<file path="src/rtl/dmem_arbiter_if.sv">
// Bus bundle between the core M stage, the debug/loader requester and the data RAM.
// master = requesters + RAM model side, slave = the arbiter.
interface dmem_arbiter_if #(
    parameter int unsigned ADDR_W = 32,
    parameter int unsigned DATA_W = 32
);
    logic [ADDR_W-1:0] cpu_addr;
    logic [DATA_W-1:0] cpu_wdata;
    logic              cpu_we;
    logic              cpu_re;
    logic [DATA_W-1:0] cpu_rdata;
    logic              cpu_stall;
    logic              dbg_req_valid;
    logic              dbg_req_ready;
    logic              dbg_req_we;
    logic [ADDR_W-1:0] dbg_req_addr;
    logic [DATA_W-1:0] dbg_req_wdata;
    logic              dbg_halt;
    logic              dbg_rsp_valid;
    logic [DATA_W-1:0] dbg_rsp_data;
    logic [ADDR_W-1:0] mem_addr;
    logic [DATA_W-1:0] mem_wdata;
    logic              mem_we;
    logic [DATA_W-1:0] mem_rdata;

    modport master (
        output cpu_addr, cpu_wdata, cpu_we, cpu_re,
        output dbg_req_valid, dbg_req_we, dbg_req_addr, dbg_req_wdata, dbg_halt,
        output mem_rdata,
        input  cpu_rdata, cpu_stall, dbg_req_ready, dbg_rsp_valid, dbg_rsp_data,
        input  mem_addr, mem_wdata, mem_we
    );

    modport slave (
        input  cpu_addr, cpu_wdata, cpu_we, cpu_re,
        input  dbg_req_valid, dbg_req_we, dbg_req_addr, dbg_req_wdata, dbg_halt,
        input  mem_rdata,
        output cpu_rdata, cpu_stall, dbg_req_ready, dbg_rsp_valid, dbg_rsp_data,
        output mem_addr, mem_wdata, mem_we
    );
endinterface

</file>
<file path="src/rtl/dmem_arbiter.sv">
// Data-memory port arbiter: CPU M stage has priority, debug uses idle cycles,
// starvation or dbg_halt force debug slots. Optional stats via DMEM_ARB_STATS_EN.
module dmem_arbiter #(
    parameter int unsigned ADDR_W       = 32,
    parameter int unsigned DATA_W       = 32,
    parameter int unsigned STARVE_LIMIT = 4
) (
    input  logic       clk,
    input  logic       reset,
    dmem_arbiter_if.slave bus,
    output logic [8:0] stat_dbg_grants,
    output logic [8:0] stat_stalls
);
    localparam int unsigned CNT_W = 4;

    typedef enum logic [1:0] {
        RUN    = 2'd0,
        FORCE  = 2'd1,
        HALTED = 2'd2
    } state_t;

    state_t            state;
    logic [CNT_W-1:0]  starve_cnt;
    logic              rsp_valid_q;
    logic [DATA_W-1:0] rsp_data_q;

    logic              cpu_act_c;
    logic              stall_c;
    logic              grant_c;
    logic [ADDR_W-1:0] mem_addr_c;
    logic [DATA_W-1:0] mem_wdata_c;
    logic              mem_we_c;

    // Grant and memory-port mux; the CPU never writes while stalled.
    always_comb begin
        cpu_act_c   = bus.cpu_re | bus.cpu_we;
        stall_c     = (state != RUN);
        grant_c     = bus.dbg_req_valid & (stall_c | ~cpu_act_c);
        mem_addr_c  = bus.cpu_addr;
        mem_wdata_c = bus.cpu_wdata;
        mem_we_c    = bus.cpu_we & ~stall_c;
        if (grant_c) begin
            mem_addr_c  = bus.dbg_req_addr;
            mem_wdata_c = bus.dbg_req_wdata;
            mem_we_c    = bus.dbg_req_we;
        end
    end

    assign bus.mem_addr      = mem_addr_c;
    assign bus.mem_wdata     = mem_wdata_c;
    assign bus.mem_we        = mem_we_c;
    assign bus.cpu_rdata     = bus.mem_rdata;
    assign bus.cpu_stall     = stall_c;
    assign bus.dbg_req_ready = grant_c;
    assign bus.dbg_rsp_valid = rsp_valid_q;
    assign bus.dbg_rsp_data  = rsp_data_q;

    // State, starvation counter and the one-cycle debug response.
    always_ff @(posedge clk or posedge reset) begin
        if (reset) begin
            state       <= RUN;
            starve_cnt  <= '0;
            rsp_valid_q <= 1'b0;
            rsp_data_q  <= '0;
        end else begin
            rsp_valid_q <= grant_c;
            if (grant_c) begin
                rsp_data_q <= bus.dbg_req_we ? '0 : bus.mem_rdata;
            end
            if (bus.dbg_halt) begin
                state      <= HALTED;
                starve_cnt <= '0;
            end else begin
                case (state)
                    RUN: begin
                        if (bus.dbg_req_valid && cpu_act_c) begin
                            if (starve_cnt == CNT_W'(STARVE_LIMIT - 1)) begin
                                state      <= FORCE;
                                starve_cnt <= '0;
                            end else begin
                                starve_cnt <= starve_cnt + CNT_W'(1);
                            end
                        end else begin
                            starve_cnt <= '0;
                        end
                    end
                    default: begin
                        state      <= RUN;
                        starve_cnt <= '0;
                    end
                endcase
            end
        end
    end

`ifdef DMEM_ARB_STATS_EN
    // Wrapping event counters for debug transfers and stalled cycles.
    always_ff @(posedge clk or posedge reset) begin
        if (reset) begin
            stat_dbg_grants <= '0;
            stat_stalls     <= '0;
        end else begin
            if (grant_c) stat_dbg_grants <= stat_dbg_grants + 9'd1;
            if (stall_c) stat_stalls     <= stat_stalls + 9'd1;
        end
    end
`else
    assign stat_dbg_grants = '0;
    assign stat_stalls     = '0;
`endif

endmodule

</file>
<file path="src/flat_wrapper.sv">
// flat-port wrapper written by rule: the top's interface ports become plain ports
module dmem_arbiter_flat 
#(
    parameter int unsigned ADDR_W       = 32,
    parameter int unsigned DATA_W       = 32,
    parameter int unsigned STARVE_LIMIT = 4
)
  (clk, reset, stat_dbg_grants, stat_stalls, bus_cpu_addr, bus_cpu_wdata, bus_cpu_we, bus_cpu_re, bus_dbg_req_valid, bus_dbg_req_we, bus_dbg_req_addr, bus_dbg_req_wdata, bus_dbg_halt, bus_mem_rdata, bus_cpu_rdata, bus_cpu_stall, bus_dbg_req_ready, bus_dbg_rsp_valid, bus_dbg_rsp_data, bus_mem_addr, bus_mem_wdata, bus_mem_we);
  dmem_arbiter_if #(.ADDR_W(ADDR_W), .DATA_W(DATA_W)) bus_i ();
  input  logic clk;
  input  logic reset;
  output logic [8:0] stat_dbg_grants;
  output logic [8:0] stat_stalls;
  input wire logic [$bits(bus_i.cpu_addr)-1:0] bus_cpu_addr;
  input wire logic [$bits(bus_i.cpu_wdata)-1:0] bus_cpu_wdata;
  input wire logic [$bits(bus_i.cpu_we)-1:0] bus_cpu_we;
  input wire logic [$bits(bus_i.cpu_re)-1:0] bus_cpu_re;
  input wire logic [$bits(bus_i.dbg_req_valid)-1:0] bus_dbg_req_valid;
  input wire logic [$bits(bus_i.dbg_req_we)-1:0] bus_dbg_req_we;
  input wire logic [$bits(bus_i.dbg_req_addr)-1:0] bus_dbg_req_addr;
  input wire logic [$bits(bus_i.dbg_req_wdata)-1:0] bus_dbg_req_wdata;
  input wire logic [$bits(bus_i.dbg_halt)-1:0] bus_dbg_halt;
  input wire logic [$bits(bus_i.mem_rdata)-1:0] bus_mem_rdata;
  output wire logic [$bits(bus_i.cpu_rdata)-1:0] bus_cpu_rdata;
  output wire logic [$bits(bus_i.cpu_stall)-1:0] bus_cpu_stall;
  output wire logic [$bits(bus_i.dbg_req_ready)-1:0] bus_dbg_req_ready;
  output wire logic [$bits(bus_i.dbg_rsp_valid)-1:0] bus_dbg_rsp_valid;
  output wire logic [$bits(bus_i.dbg_rsp_data)-1:0] bus_dbg_rsp_data;
  output wire logic [$bits(bus_i.mem_addr)-1:0] bus_mem_addr;
  output wire logic [$bits(bus_i.mem_wdata)-1:0] bus_mem_wdata;
  output wire logic [$bits(bus_i.mem_we)-1:0] bus_mem_we;
  assign bus_i.cpu_addr = bus_cpu_addr;
  assign bus_i.cpu_wdata = bus_cpu_wdata;
  assign bus_i.cpu_we = bus_cpu_we;
  assign bus_i.cpu_re = bus_cpu_re;
  assign bus_i.dbg_req_valid = bus_dbg_req_valid;
  assign bus_i.dbg_req_we = bus_dbg_req_we;
  assign bus_i.dbg_req_addr = bus_dbg_req_addr;
  assign bus_i.dbg_req_wdata = bus_dbg_req_wdata;
  assign bus_i.dbg_halt = bus_dbg_halt;
  assign bus_i.mem_rdata = bus_mem_rdata;
  assign bus_cpu_rdata = bus_i.cpu_rdata;
  assign bus_cpu_stall = bus_i.cpu_stall;
  assign bus_dbg_req_ready = bus_i.dbg_req_ready;
  assign bus_dbg_rsp_valid = bus_i.dbg_rsp_valid;
  assign bus_dbg_rsp_data = bus_i.dbg_rsp_data;
  assign bus_mem_addr = bus_i.mem_addr;
  assign bus_mem_wdata = bus_i.mem_wdata;
  assign bus_mem_we = bus_i.mem_we;
  dmem_arbiter #(.ADDR_W(ADDR_W), .DATA_W(DATA_W), .STARVE_LIMIT(STARVE_LIMIT)) u_core (.clk(clk), .reset(reset), .bus(bus_i), .stat_dbg_grants(stat_dbg_grants), .stat_stalls(stat_stalls));
endmodule
</file>
<file path="config.mk">
export PLATFORM = ihp-sg13g2
export DESIGN_NAME = dmem_arbiter_flat
export DESIGN_NICKNAME = d
export VERILOG_FILES = /design/src/rtl/dmem_arbiter_if.sv /design/src/rtl/dmem_arbiter.sv /design/src/flat_wrapper.sv
export SDC_FILE = /design/constraint.sdc
export NUM_CORES = 1
export LEC_CHECK = 0
export ABC_AREA = 0
export ABC_CLOCK_PERIOD_IN_PS = 900
export BUFFER_PORTS_ARGS = -buffer_cell sg13g2_buf_2
export CORE_ASPECT_RATIO = 0.9
export CORE_UTILIZATION = 30
export DETAILED_ROUTE_END_ITERATION = 8
export HOLD_SLACK_MARGIN = 0.06
export MAX_ROUTING_LAYER = Metal4
export PLACE_DENSITY = 0.68
export SYNTH_ARGS = -nofsm -noshare
export SYNTH_HDL_FRONTEND = slang
export SYNTH_SLANG_ARGS = --single-unit
</file>
<file path="constraint.sdc">
create_clock -name clk -period 0.9 [get_ports clk]
set_input_delay 0.045 -clock clk [delete_from_list [all_inputs] [get_ports clk]]
set_output_delay 0.045 -clock clk [all_outputs]
set_load 0.01 [all_outputs]
</file>
# After elaboration in Yosys (flattened, before gate mapping)
# Cells that the tools add are included.
word_totals:
  in_bits: 167
  out_inout_bits: 150
  wordCells: 30
  ff_bits: 39
op_classes:
  eq_ne: 3
  n_mux: 12
  add_sub_neg: 1
  n_bitwise: 6
  reduce_logical: 4
ops:
  columns: ["cell", "n"]
  rows:
  - ["two-way mux 32 bit", 3]
  - ["two-way mux 4 bit", 4]
  - ["two-way mux 2 bit", 4]
  - ["inequality test 3 x 2 -> 1 bit (second input constant)", 2]
  - ["adder 4 x 1 -> 4 bit (second input constant)", 1]
  - ["equality test 4 x 2 -> 1 bit (second input constant)", 1]
  - ["bitwise AND 1 bit", 2]
  - ["zero test 2 bit", 1]
  - ["NOT 1 bit", 2]
  - ["OR 1 bit", 2]
  - ["AND reduction 2 bit", 1]
  - ["nonzero test 2 bit", 1]
  - ["logical AND 1 bit", 1]
  - ["two-way mux 1 bit", 1]

# Logic depth before layout (Yosys ltp)
# Gate-level depths: netlist of the first run.
depth:
  ltp_word: 5
  ltp_mapped: 6

# Worst setup path before layout of the first run
# No wires, ideal clock.
synth_timing:
  path_kind: "register to register"
  startpoint: "register u_core.state[0]"
  endpoint: "register u_core.rsp_data_q[22], in the netlist u_core.bus.dbg_rsp_data[22]"
  period_less_slack_ns: 0.992
  path_buffers: 3
  arrival_ns: 0.870
  path_stages_with_launch: 7
  setup_time_ns: 0.122
  setup_slack_ns: -0.092
  required_ns: 0.778
  cell_sequence: "dfrbpq_1 or2_1 o21ai_1 buf_8 buf_16 buf_16 mux2_1"
synth_via:
  elab_chain_cells: 3
synth_rtl:
  columns: ["element", "line", "source"]
  rows:
  - ["from (decl)", "dmem_arbiter.sv:22", "state_t state;"]
  - ["from (signal assigned)", "dmem_arbiter.sv:61", "state <= RUN;"]
  - ["from (signal assigned)", "dmem_arbiter.sv:71", "state <= HALTED;"]
  - ["from (signal assigned)", "dmem_arbiter.sv:78", "state <= FORCE;"]
  - ["nonzero test 2 bit", "dmem_arbiter.sv:37", "stall_c = (state != RUN);"]
  - ["via bus_cpu_stall", "flat_wrapper.sv:25", "output wire logic [$bits(bus_i.cpu_stall)-1:0] bus_cpu_stall;"]
  - ["OR 1 bit", "dmem_arbiter.sv:38", "grant_c = bus.dbg_req_valid & (stall_c | ~cpu_act_c);"]
  - ["bitwise AND 1 bit", "dmem_arbiter.sv:38", null]
  - ["to (signal assigned)", "dmem_arbiter.sv:68", "rsp_data_q <= bus.dbg_req_we ? '0 : bus.mem_rdata;"]
  - ["to (decl)", "dmem_arbiter.sv:25", "logic [DATA_W-1:0] rsp_data_q;"]
# The timed path passes the listed nets, and every way through them passes these cells.
# A chain may end at the register's enable or synchronous reset.

# Worst setup path in the final report of the first run
layout_timing:
  startpoint: "register u_core.state[1]"
  endpoint: "output port bus_mem_addr[21]"
layout_via:
  elab_chain_cells: 4
layout_rtl:
  columns: ["element", "line", "source"]
  rows:
  - ["nonzero test 2 bit", "dmem_arbiter.sv:37", null]
  - ["OR 1 bit", "dmem_arbiter.sv:38", null]
  - ["bitwise AND 1 bit", "dmem_arbiter.sv:38", null]
  - ["two-way mux 32 bit", "dmem_arbiter.sv:42", "if (grant_c) begin"]
  - ["to (decl)", "flat_wrapper.sv:29", "output wire logic [$bits(bus_i.mem_addr)-1:0] bus_mem_addr;"]
# No other way between the ends.

==> metrics.md, run 1 <==
| Metric | Value |
|---|---|
| Crit start category | `flop` |
| Die H | `between 150 and 200 um` |
| Vias in the first global route | `around 2900` |
| Failing checks | `negative setup slack` |
| CTS tree | `done` |
| CP most frequent cell | `buf_2` |
| Largest net degree at the start of global routing | `9` |
| Final Cell Area | `8300 um2` |
| Mapped Cells | `257` |
| VDD IR max | `10.3 mV` |
| Hold_ws | `slightly above 0.08 ns` |
| Grt Metal4 use | `0.122%` |
| Drt wl/cell | `slightly above 30 um` |
| Critical path's largest stage delay | `around 0.17 ns` |
| CP required | `about 0.85 ns` |
| Reg2Reg Setup Slack | `-0.23 ns` |
| Register area share after synthesis | `39.2%` |
| Hold crit path type | `in -> async` |
| Clock root buffer master | `buf_4` |
| IO buf count | `298` |
| Routed vias | `between 2000 and 3000` |
| Post-synthesis register bit count | `39` |
| CP Cell Sequence | `or2_1 > o21ai_1 > buf_2 > buf_8 > buf_16 > buf_1 > mux2_1 > buf_2` |
| Ant diodes | `0` |
| GR peak layer | `Metal2` |
| Max-slew violation count | `0` |
| WL final | `17900 um` |
| Antenna Nets Post-Route | `0` |
| Reg-to-reg endpoint | `u_core.bus.dbg_rsp_data[23]$_DFFE_PP0P_` |
| Drc violations | `0` |
| Metal2 Usage GRT | `between 10% and 20%` |
| FF-to-FF Start | `u_core.state[1]$_DFFE_PP0P_` |
| Placed cell count | `between 500 and 600` |
| Tcrit/Tclk final | `143%` |
| # Taps | `0` |
| Die area | `about 26000 um2` |
| Max-fanout violation count | `0` |
| Global-route wire length before repair | `23600 um` |
| Pleak | `around 540 nW` |
| IO Pins | `around 320` |
| Util after Layout | `between 50% and 60%` |
| Final net count | `~750` |
| Antenna violations before repair | `0` |
| Share of cells above drive strength 1 | `about three fifths` |
| Pwr Density | `588 nW/um2` |
| Status | `finished with violations` |
| Mapped Area | `between 4000 and 5000 um2` |
| Post-layout minimum cycle time | `around 1.3 ns` |
| DRT Pass-1 Iters | `4` |
| Fin cells | `580` |
| CTS sink count | `39` |
| Crit path DAT | `1.24 ns` |
| Worst path bufs/invs | `5` |
| H-tree levels | `3` |
| Clock skew | `around 0.0051 ns` |
| Placer's final routability congestion estimate | `0.776` |
| Slew @ Worst Pin | `0.222 ns` |
| Clock Latency Late Sink | `around 0.22 ns` |
| Max-cap viol count | `0` |
| Largest buffer count on any clock path | `2` |
| Global-route usage over all layers | `between 10% and 20%` |
| Post-DP Area | `around 7500 um2` |
| Hpwl dp | `15600 um` |
| Setup ws final | `-0.384 ns` |
| Die W | `169 um` |
| Final setup violation count | `98` |
| Slowest CP cell | `dfrbpq_1` |
| Number of CTS-inserted buffers | `9` |
| Slew HR | `91.2%` |
| Core area | `15700 um2` |
| Rows | `31` |
| Grt ovf | `0` |
| Layout Area Growth over Synthesis | `70.5%` |
| Initial Util | `a little under a third` |
| Hold Fails Final Rpt | `0` |
| Metal3 global-route usage | `between 10% and 20%` |
| Cells on worst reg2reg path | `9` |
| Post-synth cell types | `19` |
| Critical Path End Type | `output pin` |
| Crit-path leading delay family | `buffers and inverters` |
| Yosys warnings | `1` |
| Fmax | `roughly 800 MHz` |
| Clock transition at path regs | `0.04 ns` |
| Iter 0 DRT Violations | `130` |
| RSZ-0062 raised after global routing | `yes` |
| Post-DR vias/cell | `about 4.7` |
| Setup CP Type | `reg -> out` |
| Worst-path fanout max | `8` |
| Synthesized area per cell | `18.9 um2` |
where the power goes:
group	switching, W	internal (W)	total (W)
Combinational	0.000572	0.000941	0.00151
Sequential	0.0000605	0.00256	0.00262
Clock	0.000379	0.000369	0.000749
Total	0.00101	0.00387	0.00489
repair_timing:
action / CTS / global route
setup buffers: 4 / 18
hold buffers: 2 / 4
pin swaps: 1 / 2
endpoints found under the hold margin: 2 / 4
endpoints found under the setup margin: 99 / 104
gates resized for setup: 16 / 37
through the flow:
step | total power (W) | setup WS, ns | setup TNS [ns]
global route | 0.00509 | -0.516 | -38.87
floorplan | 0.00332 | -0.0857 | -1.76
finish | 0.00489 | -0.384 | -28.17
global placement | 0.00397 | -0.188 | -14.36
CTS | 0.00479 | -0.396 | -26.58
detailed placement | 0.00399 | -0.213 | -16.84
layer usage:
| metal | vias to the layer above | share of wire (%) | wire length (um) |
|---|---|---|---|
| Metal5 | - | 0 | 0 |
| Metal4 | 0 | 0.98 | 175 |
| Metal3 | 24 | 52 | 9300 |
| Metal2 | 1246 | 47 | 8460 |
| Metal1 | 1481 | - | - |
kinds of logic after synthesis:
family                    synth area share (%)
DFF                                       39.2
buffers and inverters                     15.5
and+or+nand+nor                           8.16
AOI/OAI and AO/OA                        0.559
other                                    0.149
muxes                                     35.8
xor gates and xnor gates                 0.596
cells in the final DEF (no fill, tap or decap):
master and n:
buf_4 14, buf_1 24, buf_8 14, buf_16 10
xor2_1 1, a21oi_1 1, nand2_1 2, xnor2_1 1
buf_2 303, or4_1 1, o21ai_1 2, inv_2 1
dfrbpq_1 39, inv_4 1, mux2_1 96, nor4_2 1
nor2_1 4, nand3_1 1, dlygate4sd3_1 6, tielo 18
nor2b_1 32, inv_1 5, nand4_1 1, or2_1 2
worst max-delay path by stage:
stage                                                    to  cells after the start                        start
floorplan           u_core.bus.dbg_rsp_data[22]$_DFFE_PP0P_                      6  u_core.state[0]$_DFFE_PP0P_
global placement                          bus_mem_wdata[30]                      6  u_core.state[0]$_DFFE_PP0P_
detailed placement                        bus_mem_wdata[12]                      6  u_core.state[0]$_DFFE_PP0P_
CTS                                         bus_mem_addr[2]                      8  u_core.state[0]$_DFFE_PP0P_
global route                               bus_mem_addr[21]                      8  u_core.state[0]$_DFFE_PP0P_
finish                                     bus_mem_addr[21]                      8  u_core.state[1]$_DFFE_PP0P_
flip-flops by register name, summed over array words and instances (netlist names):
register and flops:
u_core.bus.dbg_rsp_data 32, u_core.starve_cnt 4, u_core.state 2, u_core.bus.dbg_rsp_valid 1
Yosys cell counts:
library cell,instances,area [um2]
nor2b_1,32,290
nand3_1,1,9.07
xor2_1,1,14.5
or4_1,1,14.5
xnor2_1,1,14.5
or2_1,2,18.1
nor2_1,4,29.0
inv_1,6,32.7
buf_8,8,189
nor4_1,1,10.9
mux2_1,96,1740
tielo,1,7.26
o21ai_1,2,18.1
buf_1,55,399
nand2_1,2,14.5
buf_16,3,136
a21oi_1,1,9.07
nand4_1,1,10.9
dfrbpq_1,39,1910
cell type report:
cell class / count / area, um2
Sequential cell: 39 / 1910
Clock inverter: 1 / 5.44
Clock buffer: 9 / 131
Multi-Input combinational cell: 145 / 2210
Tie cell: 18 / 131
Inverter: 6 / 39.9
Timing Repair Buffer: 362 / 3880
Fill cell: 864 / 7390
Note: power is estimated with default switching activity, not from simulation.
==> run 2, diff against run 1 <==
--- a/config.mk
+++ b/config.mk
@@ -9,11 +9,11 @@
 export ABC_CLOCK_PERIOD_IN_PS = 900
 export BUFFER_PORTS_ARGS = -buffer_cell sg13g2_buf_2
 export CORE_ASPECT_RATIO = 0.9
-export CORE_UTILIZATION = 30
+export CORE_UTILIZATION = 35
 export DETAILED_ROUTE_END_ITERATION = 8
 export HOLD_SLACK_MARGIN = 0.06
 export MAX_ROUTING_LAYER = Metal4
-export PLACE_DENSITY = 0.68
+export PLACE_DENSITY = 0.78
 export SYNTH_ARGS = -nofsm -noshare
 export SYNTH_HDL_FRONTEND = slang
 export SYNTH_SLANG_ARGS = --single-unit
==> run 2 against run 1 <==
Highest routed layer unchanged. Combinational power up 5%. Wire length up 4.5%. Hold slack better by 0.0051 ns. The run still ends with negative setup slack unresolved. Clock skew down 0.0013 ns. Register-to-register slack worse by 0.08 ns. Power up 1.4%. Critical path type unchanged. Non-clock buffer count down 4.
==> metrics.md, run 2 (same netlist as run 1, synthesis figures left out) <==
| Metric | Value |
|---|---|
| Clock Latency Late Sink | `0.22 ns (about the same)` |
| H-tree levels | `3 (unchanged)` |
| Max-cap viol count | `0 (unchanged)` |
| Sw Share | `20.7% (about the same)` |
| VDD IR max | `6.61 mV (-36%)` |
| Initial Util | `35.9% (+4.8 points)` |
| Post-layout minimum cycle time | `1.27 ns (-0.0115 ns)` |
| Max reg flops | `32 (unchanged)` |
| Cell internal pwr | `0.00393 W (+1.4%)` |
| Power Total | `0.00495 W (+1.4%)` |
| Slew HR | `92.6% (+1.4 points)` |
| Hold crit path type | `in -> async` |
| Setup ws final | `-0.373 ns (+0.0115 ns)` |
| Max-fanout violation count | `0 (unchanged)` |
| Drt wl/cell | `32.6 um (+5.3%)` |
| Reg2Reg Setup Slack | `-0.31 ns (-0.08 ns)` |
| Layout Area Growth over Synthesis | `74.3%` |
| Iter 0 DRT Violations | `155 (+19%)` |
| Die area | `23400 um2 (-11%)` |
| CP required | `0.85 ns (about the same)` |
| Net Sw Power | `0.00103 W (+1.5%)` |
| Largest net degree at the start of global routing | `9 (unchanged)` |
| Crit path DAT | `1.23 ns (about the same)` |
| Post-DR vias/cell | `4.75 (about the same)` |
| Global-route usage over all layers | `14.0% (+2.5 points)` |
| Final setup violation count | `100 (+2.0%)` |
| Reg-to-reg endpoint | `u_core.bus.dbg_rsp_data[9]$_DFFE_PP0P_` |
| # Taps | `0 (unchanged)` |
| Fin Setup TNS | `-30.35 ns (-2.19 ns)` |
| Max-slew violation count | `0 (unchanged)` |
| Pwr Density | `584 nW/um2 (-0.79%)` |
| Most frequent cells in the layout | `buf_2, mux2_1, dfrbpq_1` |
| # fillers | `674 (-22%)` |
| RSZ-0062 raised after global routing | `yes` |
| Ant diodes | `0 (unchanged)` |
| Clock transition at path regs | `0.04 ns (about the same)` |
| Die H | `147 um (-5.8%)` |
| Status | `finished with violations` |
| Placer's final routability congestion estimate | `0.937 (+21%)` |
| Setup CP Type | `reg -> out` |
| Die W | `159 um (-5.9%)` |
| Antenna Nets Post-Route | `0 (unchanged)` |
| Fmax | `786 MHz (+0.90%)` |
| WL final | `18800 um (+4.5%)` |
| Hold Fails Final Rpt | `0 (unchanged)` |
| Clock root buffer master | `buf_4` |
| FF-to-FF Start | `u_core.state[0]$_DFFE_PP0P_` |
| Rows | `29 (-6.5%)` |
| Clk pwr share | `14.9% (-0.4 points)` |
| Number of CTS-inserted buffers | `9 (unchanged)` |
| Clock skew | `0.00375 ns (-0.00133 ns)` |
| Hpwl dp | `16500 um (+5.6%)` |
| Cells on worst reg2reg path | `9 (unchanged)` |
| Seq pwr share | `53.0% (-0.7 points)` |
| Share of cells above drive strength 1 | `61.5% (+2.1 points)` |
| Core area | `13600 um2 (-13%)` |
| Combinational Power Share | `32.1% (+1.1 points)` |
| Most common cell after layout, fill and taps aside | `buf_2` |
| CTS tree | `done` |
| Slew @ Worst Pin | `0.186 ns (-0.0356 ns)` |
| Critical Path End Type | `output pin` |
| Final net count | `744 (-0.53%)` |
| Grt ovf | `0 (unchanged)` |
| Drc violations | `0 (unchanged)` |
| IO buf count | `298 (unchanged)` |
| Failing checks | `negative setup slack` |
| CTS sink count | `39 (unchanged)` |
| Routed vias | `2734 (-0.62%)` |
| IO Pins | `317 (unchanged)` |
| Largest buffer count on any clock path | `2 (unchanged)` |
| Worst-path fanout max | `8 (unchanged)` |
| Antenna violations before repair | `0 (unchanged)` |
| Global-route wire length before repair | `25300 um (+7.2%)` |
| Vias in the first global route | `2853 (-0.94%)` |
| Tcrit/Tclk final | `141% (-1.3 points)` |
| Pleak | `409 nW (-25%)` |
| Crit start category | `flop` |
| DRT Pass-1 Iters | `4 (unchanged)` |
## run 2: how the worst max path moves through the flow
stage / start / to / cells past startpoint
after global routing: u_core.state[1]$_DFFE_PP0P_ / bus_mem_wdata[17] / 7
final: u_core.state[0]$_DFFE_PP0P_ / bus_mem_wdata[25] / 7
after CTS: u_core.state[1]$_DFFE_PP0P_ / bus_mem_wdata[17] / 7
after floorplan: u_core.state[0]$_DFFE_PP0P_ / u_core.bus.dbg_rsp_data[22]$_DFFE_PP0P_ / 6
after global placement: u_core.state[0]$_DFFE_PP0P_ / u_core.bus.dbg_rsp_data[27]$_DFFE_PP0P_ / 5
after detailed placement: u_core.state[0]$_DFFE_PP0P_ / u_core.bus.dbg_rsp_data[11]$_DFFE_PP0P_ / 5
## run 2: cell type report
class / count / area, um2 / area share [%]
Clock buffer: 9 / 131 / 1.54
Tie cell: 18 / 131 / 1.54
Clock inverter: 1 / 5.44 / 0.0641
Multi-Input combinational cell: 145 / 2200 / 25.9
Inverter: 6 / 47.2 / 0.556
Timing Repair Buffer: 358 / 4060 / 47.9
Sequential cell: 39 / 1910 / 22.5
## run 2: per-stage QoR
step | setup WS [ns] | instances | hold slack (ns) | cell area, um2 | utilization [%]
global placement | -0.165 | 548 | 0.142 | 7500 | 55.2
floorplan | -0.0857 | 274 | 0.128 | 5000 | -
detailed placement | -0.226 | 548 | 0.143 | 7500 | 55.2
CTS | -0.409 | 568 | 0.0747 | 8090 | 59.6
finish | -0.373 | 576 | 0.0855 | 8490 | 62.5
global route | -0.466 | 576 | 0.0660 | 8490 | 62.5
## run 2: worst max-delay path, stage by stage (launching register included)
cell	delay [ns]
dfrbpq_1	0.17
or2_1	0.11
o21ai_1	0.16
buf_8	0.14
buf_8	0.08
buf_2	0.08
mux2_1	0.16
buf_2	0.09
## run 2: metal layers
metal | global-route usage (%) | wire, um | vias to the layer above
Metal3 | 17.9 | 9400 | 28
Metal5 | - | 0 | -
Metal4 | 0.157 | 191 | 0
Metal2 | 22.6 | 9160 | 1235
Metal1 | - | - | 1471
## run 2: power groups by stage
stage                     clock network (W)  logic [W]  registers, W
after floorplan                           0   0.000645       0.00267
after global placement                    0    0.00133       0.00265
after detailed placement                  0    0.00136       0.00265
after CTS                          0.000753    0.00149       0.00263
after global routing               0.000832    0.00169       0.00264
final                              0.000738    0.00159       0.00262
## run 2: repair_timing
item,CTS,global route
cloned,0,0
endpoints found under the setup margin,99,103
pin swaps,2,3
hold endpoints to repair,2,0
setup buffers,15,12
gates resized for setup,39,36
hold buffers,1,0
==> run 3, diff against run 2 <==
--- a/config.mk
+++ b/config.mk
@@ -14,6 +14,7 @@
 export HOLD_SLACK_MARGIN = 0.06
 export MAX_ROUTING_LAYER = Metal4
 export PLACE_DENSITY = 0.78
+export SETUP_SLACK_MARGIN = 0.05
 export SYNTH_ARGS = -nofsm -noshare
 export SYNTH_HDL_FRONTEND = slang
 export SYNTH_SLANG_ARGS = --single-unit
==> run 3 against run 2 <==
The run still ends with negative setup slack unresolved. Cell count fell by 1.0%. Non-clock buffer count fell by 6. Combinational power fell by 3%. Die area did not move. Utilization fell by 1.3 points. Largest power group unchanged. Highest routed layer unchanged.
==> metrics.md, run 3 (same netlist as run 1, synthesis figures left out) <==
| Metric | Value |
|---|---|
| Status | `finished with violations` |
| Failing checks | `negative setup slack` |
| Fmax | `803 MHz (+2.2%)` |
| Placer's final routability congestion estimate | `0.934 (-0.28%)` |
| Worst-path fanout max | `4 (-4)` |
| Largest buffer count on any clock path | `2 (unchanged)` |
| Core area | `13600 um2 (unchanged)` |
| Rows | `29 (unchanged)` |
| Setup ws final | `-0.345 ns (+0.0275 ns)` |
| Most frequent cells in the layout | `buf_2, mux2_1, dfrbpq_1` |
| IO Pins | `317 (unchanged)` |
| Routed vias | `2755 (+0.77%)` |
| Slew HR | `91.3% (-1.3 points)` |
| Pwr Density | `591 nW/um2 (+1.2%)` |
| CP required | `0.85 ns (about the same)` |
| Final setup violation count | `99 (-1.0%)` |
| Initial Util | `35.9% (unchanged)` |
| Global-route wire length before repair | `25700 um (+1.4%)` |
| Antenna violations before repair | `0 (unchanged)` |
| Clock transition at path regs | `0.04 ns (about the same)` |
| Crit path DAT | `1.20 ns (-0.03 ns)` |
| # Taps | `0 (unchanged)` |
| DRT Pass-1 Iters | `4 (unchanged)` |
| Hpwl dp | `16600 um (+0.89%)` |
| Die area | `23400 um2 (unchanged)` |
| Vias in the first global route | `2899 (+1.6%)` |
| WL final | `18900 um (+0.93%)` |
| Tcrit/Tclk final | `138% (-3.1 points)` |
| Fin Setup TNS | `-27.67 ns (+2.68 ns)` |
| Number of CTS-inserted buffers | `9 (unchanged)` |
| Max-cap viol count | `0 (unchanged)` |
| CTS tree | `done` |
| Hold Fails Final Rpt | `0 (unchanged)` |
| Critical path's largest stage delay | `0.17 ns (about the same)` |
| Critical Path End Type | `output pin` |
| Antenna Nets Post-Route | `0 (unchanged)` |
| Clock Latency Late Sink | `0.23 ns (about the same)` |
| Post-DR vias/cell | `4.83 (+1.8%)` |
| Layout Area Growth over Synthesis | `70.5%` |
| Global-route usage over all layers | `14.4% (+0.38 points)` |
| Iter 0 DRT Violations | `109 (-30%)` |
| Post-layout minimum cycle time | `1.25 ns (-0.0275 ns)` |
| Slew @ Worst Pin | `0.218 ns (+0.0322 ns)` |
| CTS sink count | `39 (unchanged)` |
| Drt wl/cell | `33.2 um (+2.0%)` |
| Hold crit path type | `in -> reg` |
| Drc violations | `0 (unchanged)` |
| Die W | `159 um (unchanged)` |
| VDD IR max | `7.03 mV (+6.3%)` |
| Max-fanout violation count | `0 (unchanged)` |
| CP most frequent cell | `buf_2` |
| Max reg flops | `32 (unchanged)` |
| Slowest CP cell | `dfrbpq_1` |
| H-tree levels | `3 (unchanged)` |
| Crit start category | `flop` |
| Setup CP Type | `reg -> out` |
| IO buf count | `298 (unchanged)` |
| Fin cells | `570 (-1.0%)` |
| CP Cell Sequence | `or2_1 > o21ai_1 > buf_2 > buf_2 > buf_8 > buf_16 > mux2_1 > buf_2` |
| Ant diodes | `0 (unchanged)` |
| Final net count | `738 (-0.81%)` |
| Max-slew violation count | `0 (unchanged)` |
| Clock skew | `0.00470 ns (+0.000945 ns)` |
| Share of cells above drive strength 1 | `60.0% (-1.5 points)` |
| Placed cell count | `540 (-1.5%)` |
| Largest net degree at the start of global routing | `9 (unchanged)` |
| Die H | `147 um (unchanged)` |
| Most common cell after layout, fill and taps aside | `buf_2` |
| Clock root buffer master | `buf_4` |
| Grt ovf | `0 (unchanged)` |
| RSZ-0062 raised after global routing | `yes` |
| Pleak | `412 nW (+0.67%)` |
==> run 3: path summary, 6_finish.rpt <==
kind,from,endpoint,slack [ns],depth (start not counted)
max in group asynchronous,reset,u_core.bus.dbg_rsp_data[3]$_DFFE_PP0P_,0.56,3
setup / recovery,u_core.state[0]$_DFFE_PP0P_,bus_mem_addr[0],-0.35,8
min in group asynchronous,reset,u_core.bus.dbg_rsp_data[16]$_DFFE_PP0P_,0.23,3
hold reg to reg,u_core.starve_cnt[2]$_DFF_PP0_,u_core.state[0]$_DFFE_PP0P_,0.31,1
setup reg to reg,u_core.state[0]$_DFFE_PP0P_,u_core.bus.dbg_rsp_data[24]$_DFFE_PP0P_,-0.29,10
hold / removal,bus_mem_rdata[30],u_core.bus.dbg_rsp_data[30]$_DFFE_PP0P_,0.08,3
==> run 3: cell type report <==
class                           count  area (um2)
Tie cell                           18         131
Clock buffer                        9         131
Clock inverter                      1        5.44
Fill cell                         709        5270
Timing Repair Buffer              352        3870
Multi-Input combinational cell    145        2210
Inverter                            6        47.2
Sequential cell                    39        1910
==> run 3: metal layers <==
metal / wire length [um] / track usage [%] / share of wire (%)
Metal2: 8980 / 22.8 / 47
Metal3: 9810 / 18.8 / 52
Metal4: 135 / 0 / 0.71
Metal5: 0 / - / 0
==> run 3: timing repair <==
item | in CTS | in global routing
setup buffers | 15 | 10
hold endpoints to repair | 2 | 2
endpoints found under the setup margin | 103 | 104
pin swaps | 2 | 1
hold buffers | 1 | 2
gates resized for setup | 45 | 24
==> run 3: metrics by stage <==
step                power (W)  hold slack [ns]  utilization [%]  instance area [um2]  setup WS (ns)
detailed placement    0.00398            0.147             54.3                 7370         -0.222
CTS                   0.00487           0.0634             59.8                 8110         -0.408
floorplan             0.00332            0.128                -                 5000        -0.0857
finish                0.00491           0.0817             61.2                 8300         -0.345
global route          0.00512           0.0595             61.2                 8300         -0.447
global placement      0.00396            0.147             54.3                 7370         -0.184
==> run 3: critical path, delay by kind of cell, from the launching register on <==
family / cells / cell delay, ns
flip-flops: 1 / 0.17
AO/OA/AOI/OAI: 1 / 0.09
AND/OR/NAND/NOR: 1 / 0.11
buffers and inverters: 5 / 0.45
multiplexers: 1 / 0.16
==> run 3: where the power goes <==
| part | internal (W) | switching (W) |
|---|---|---|
| clock | 0.000369 | 0.000373 |
| combinational | 0.000952 | 0.000589 |
| sequential | 0.00256 | 0.0000614 |
| total | 0.00388 | 0.00102 |
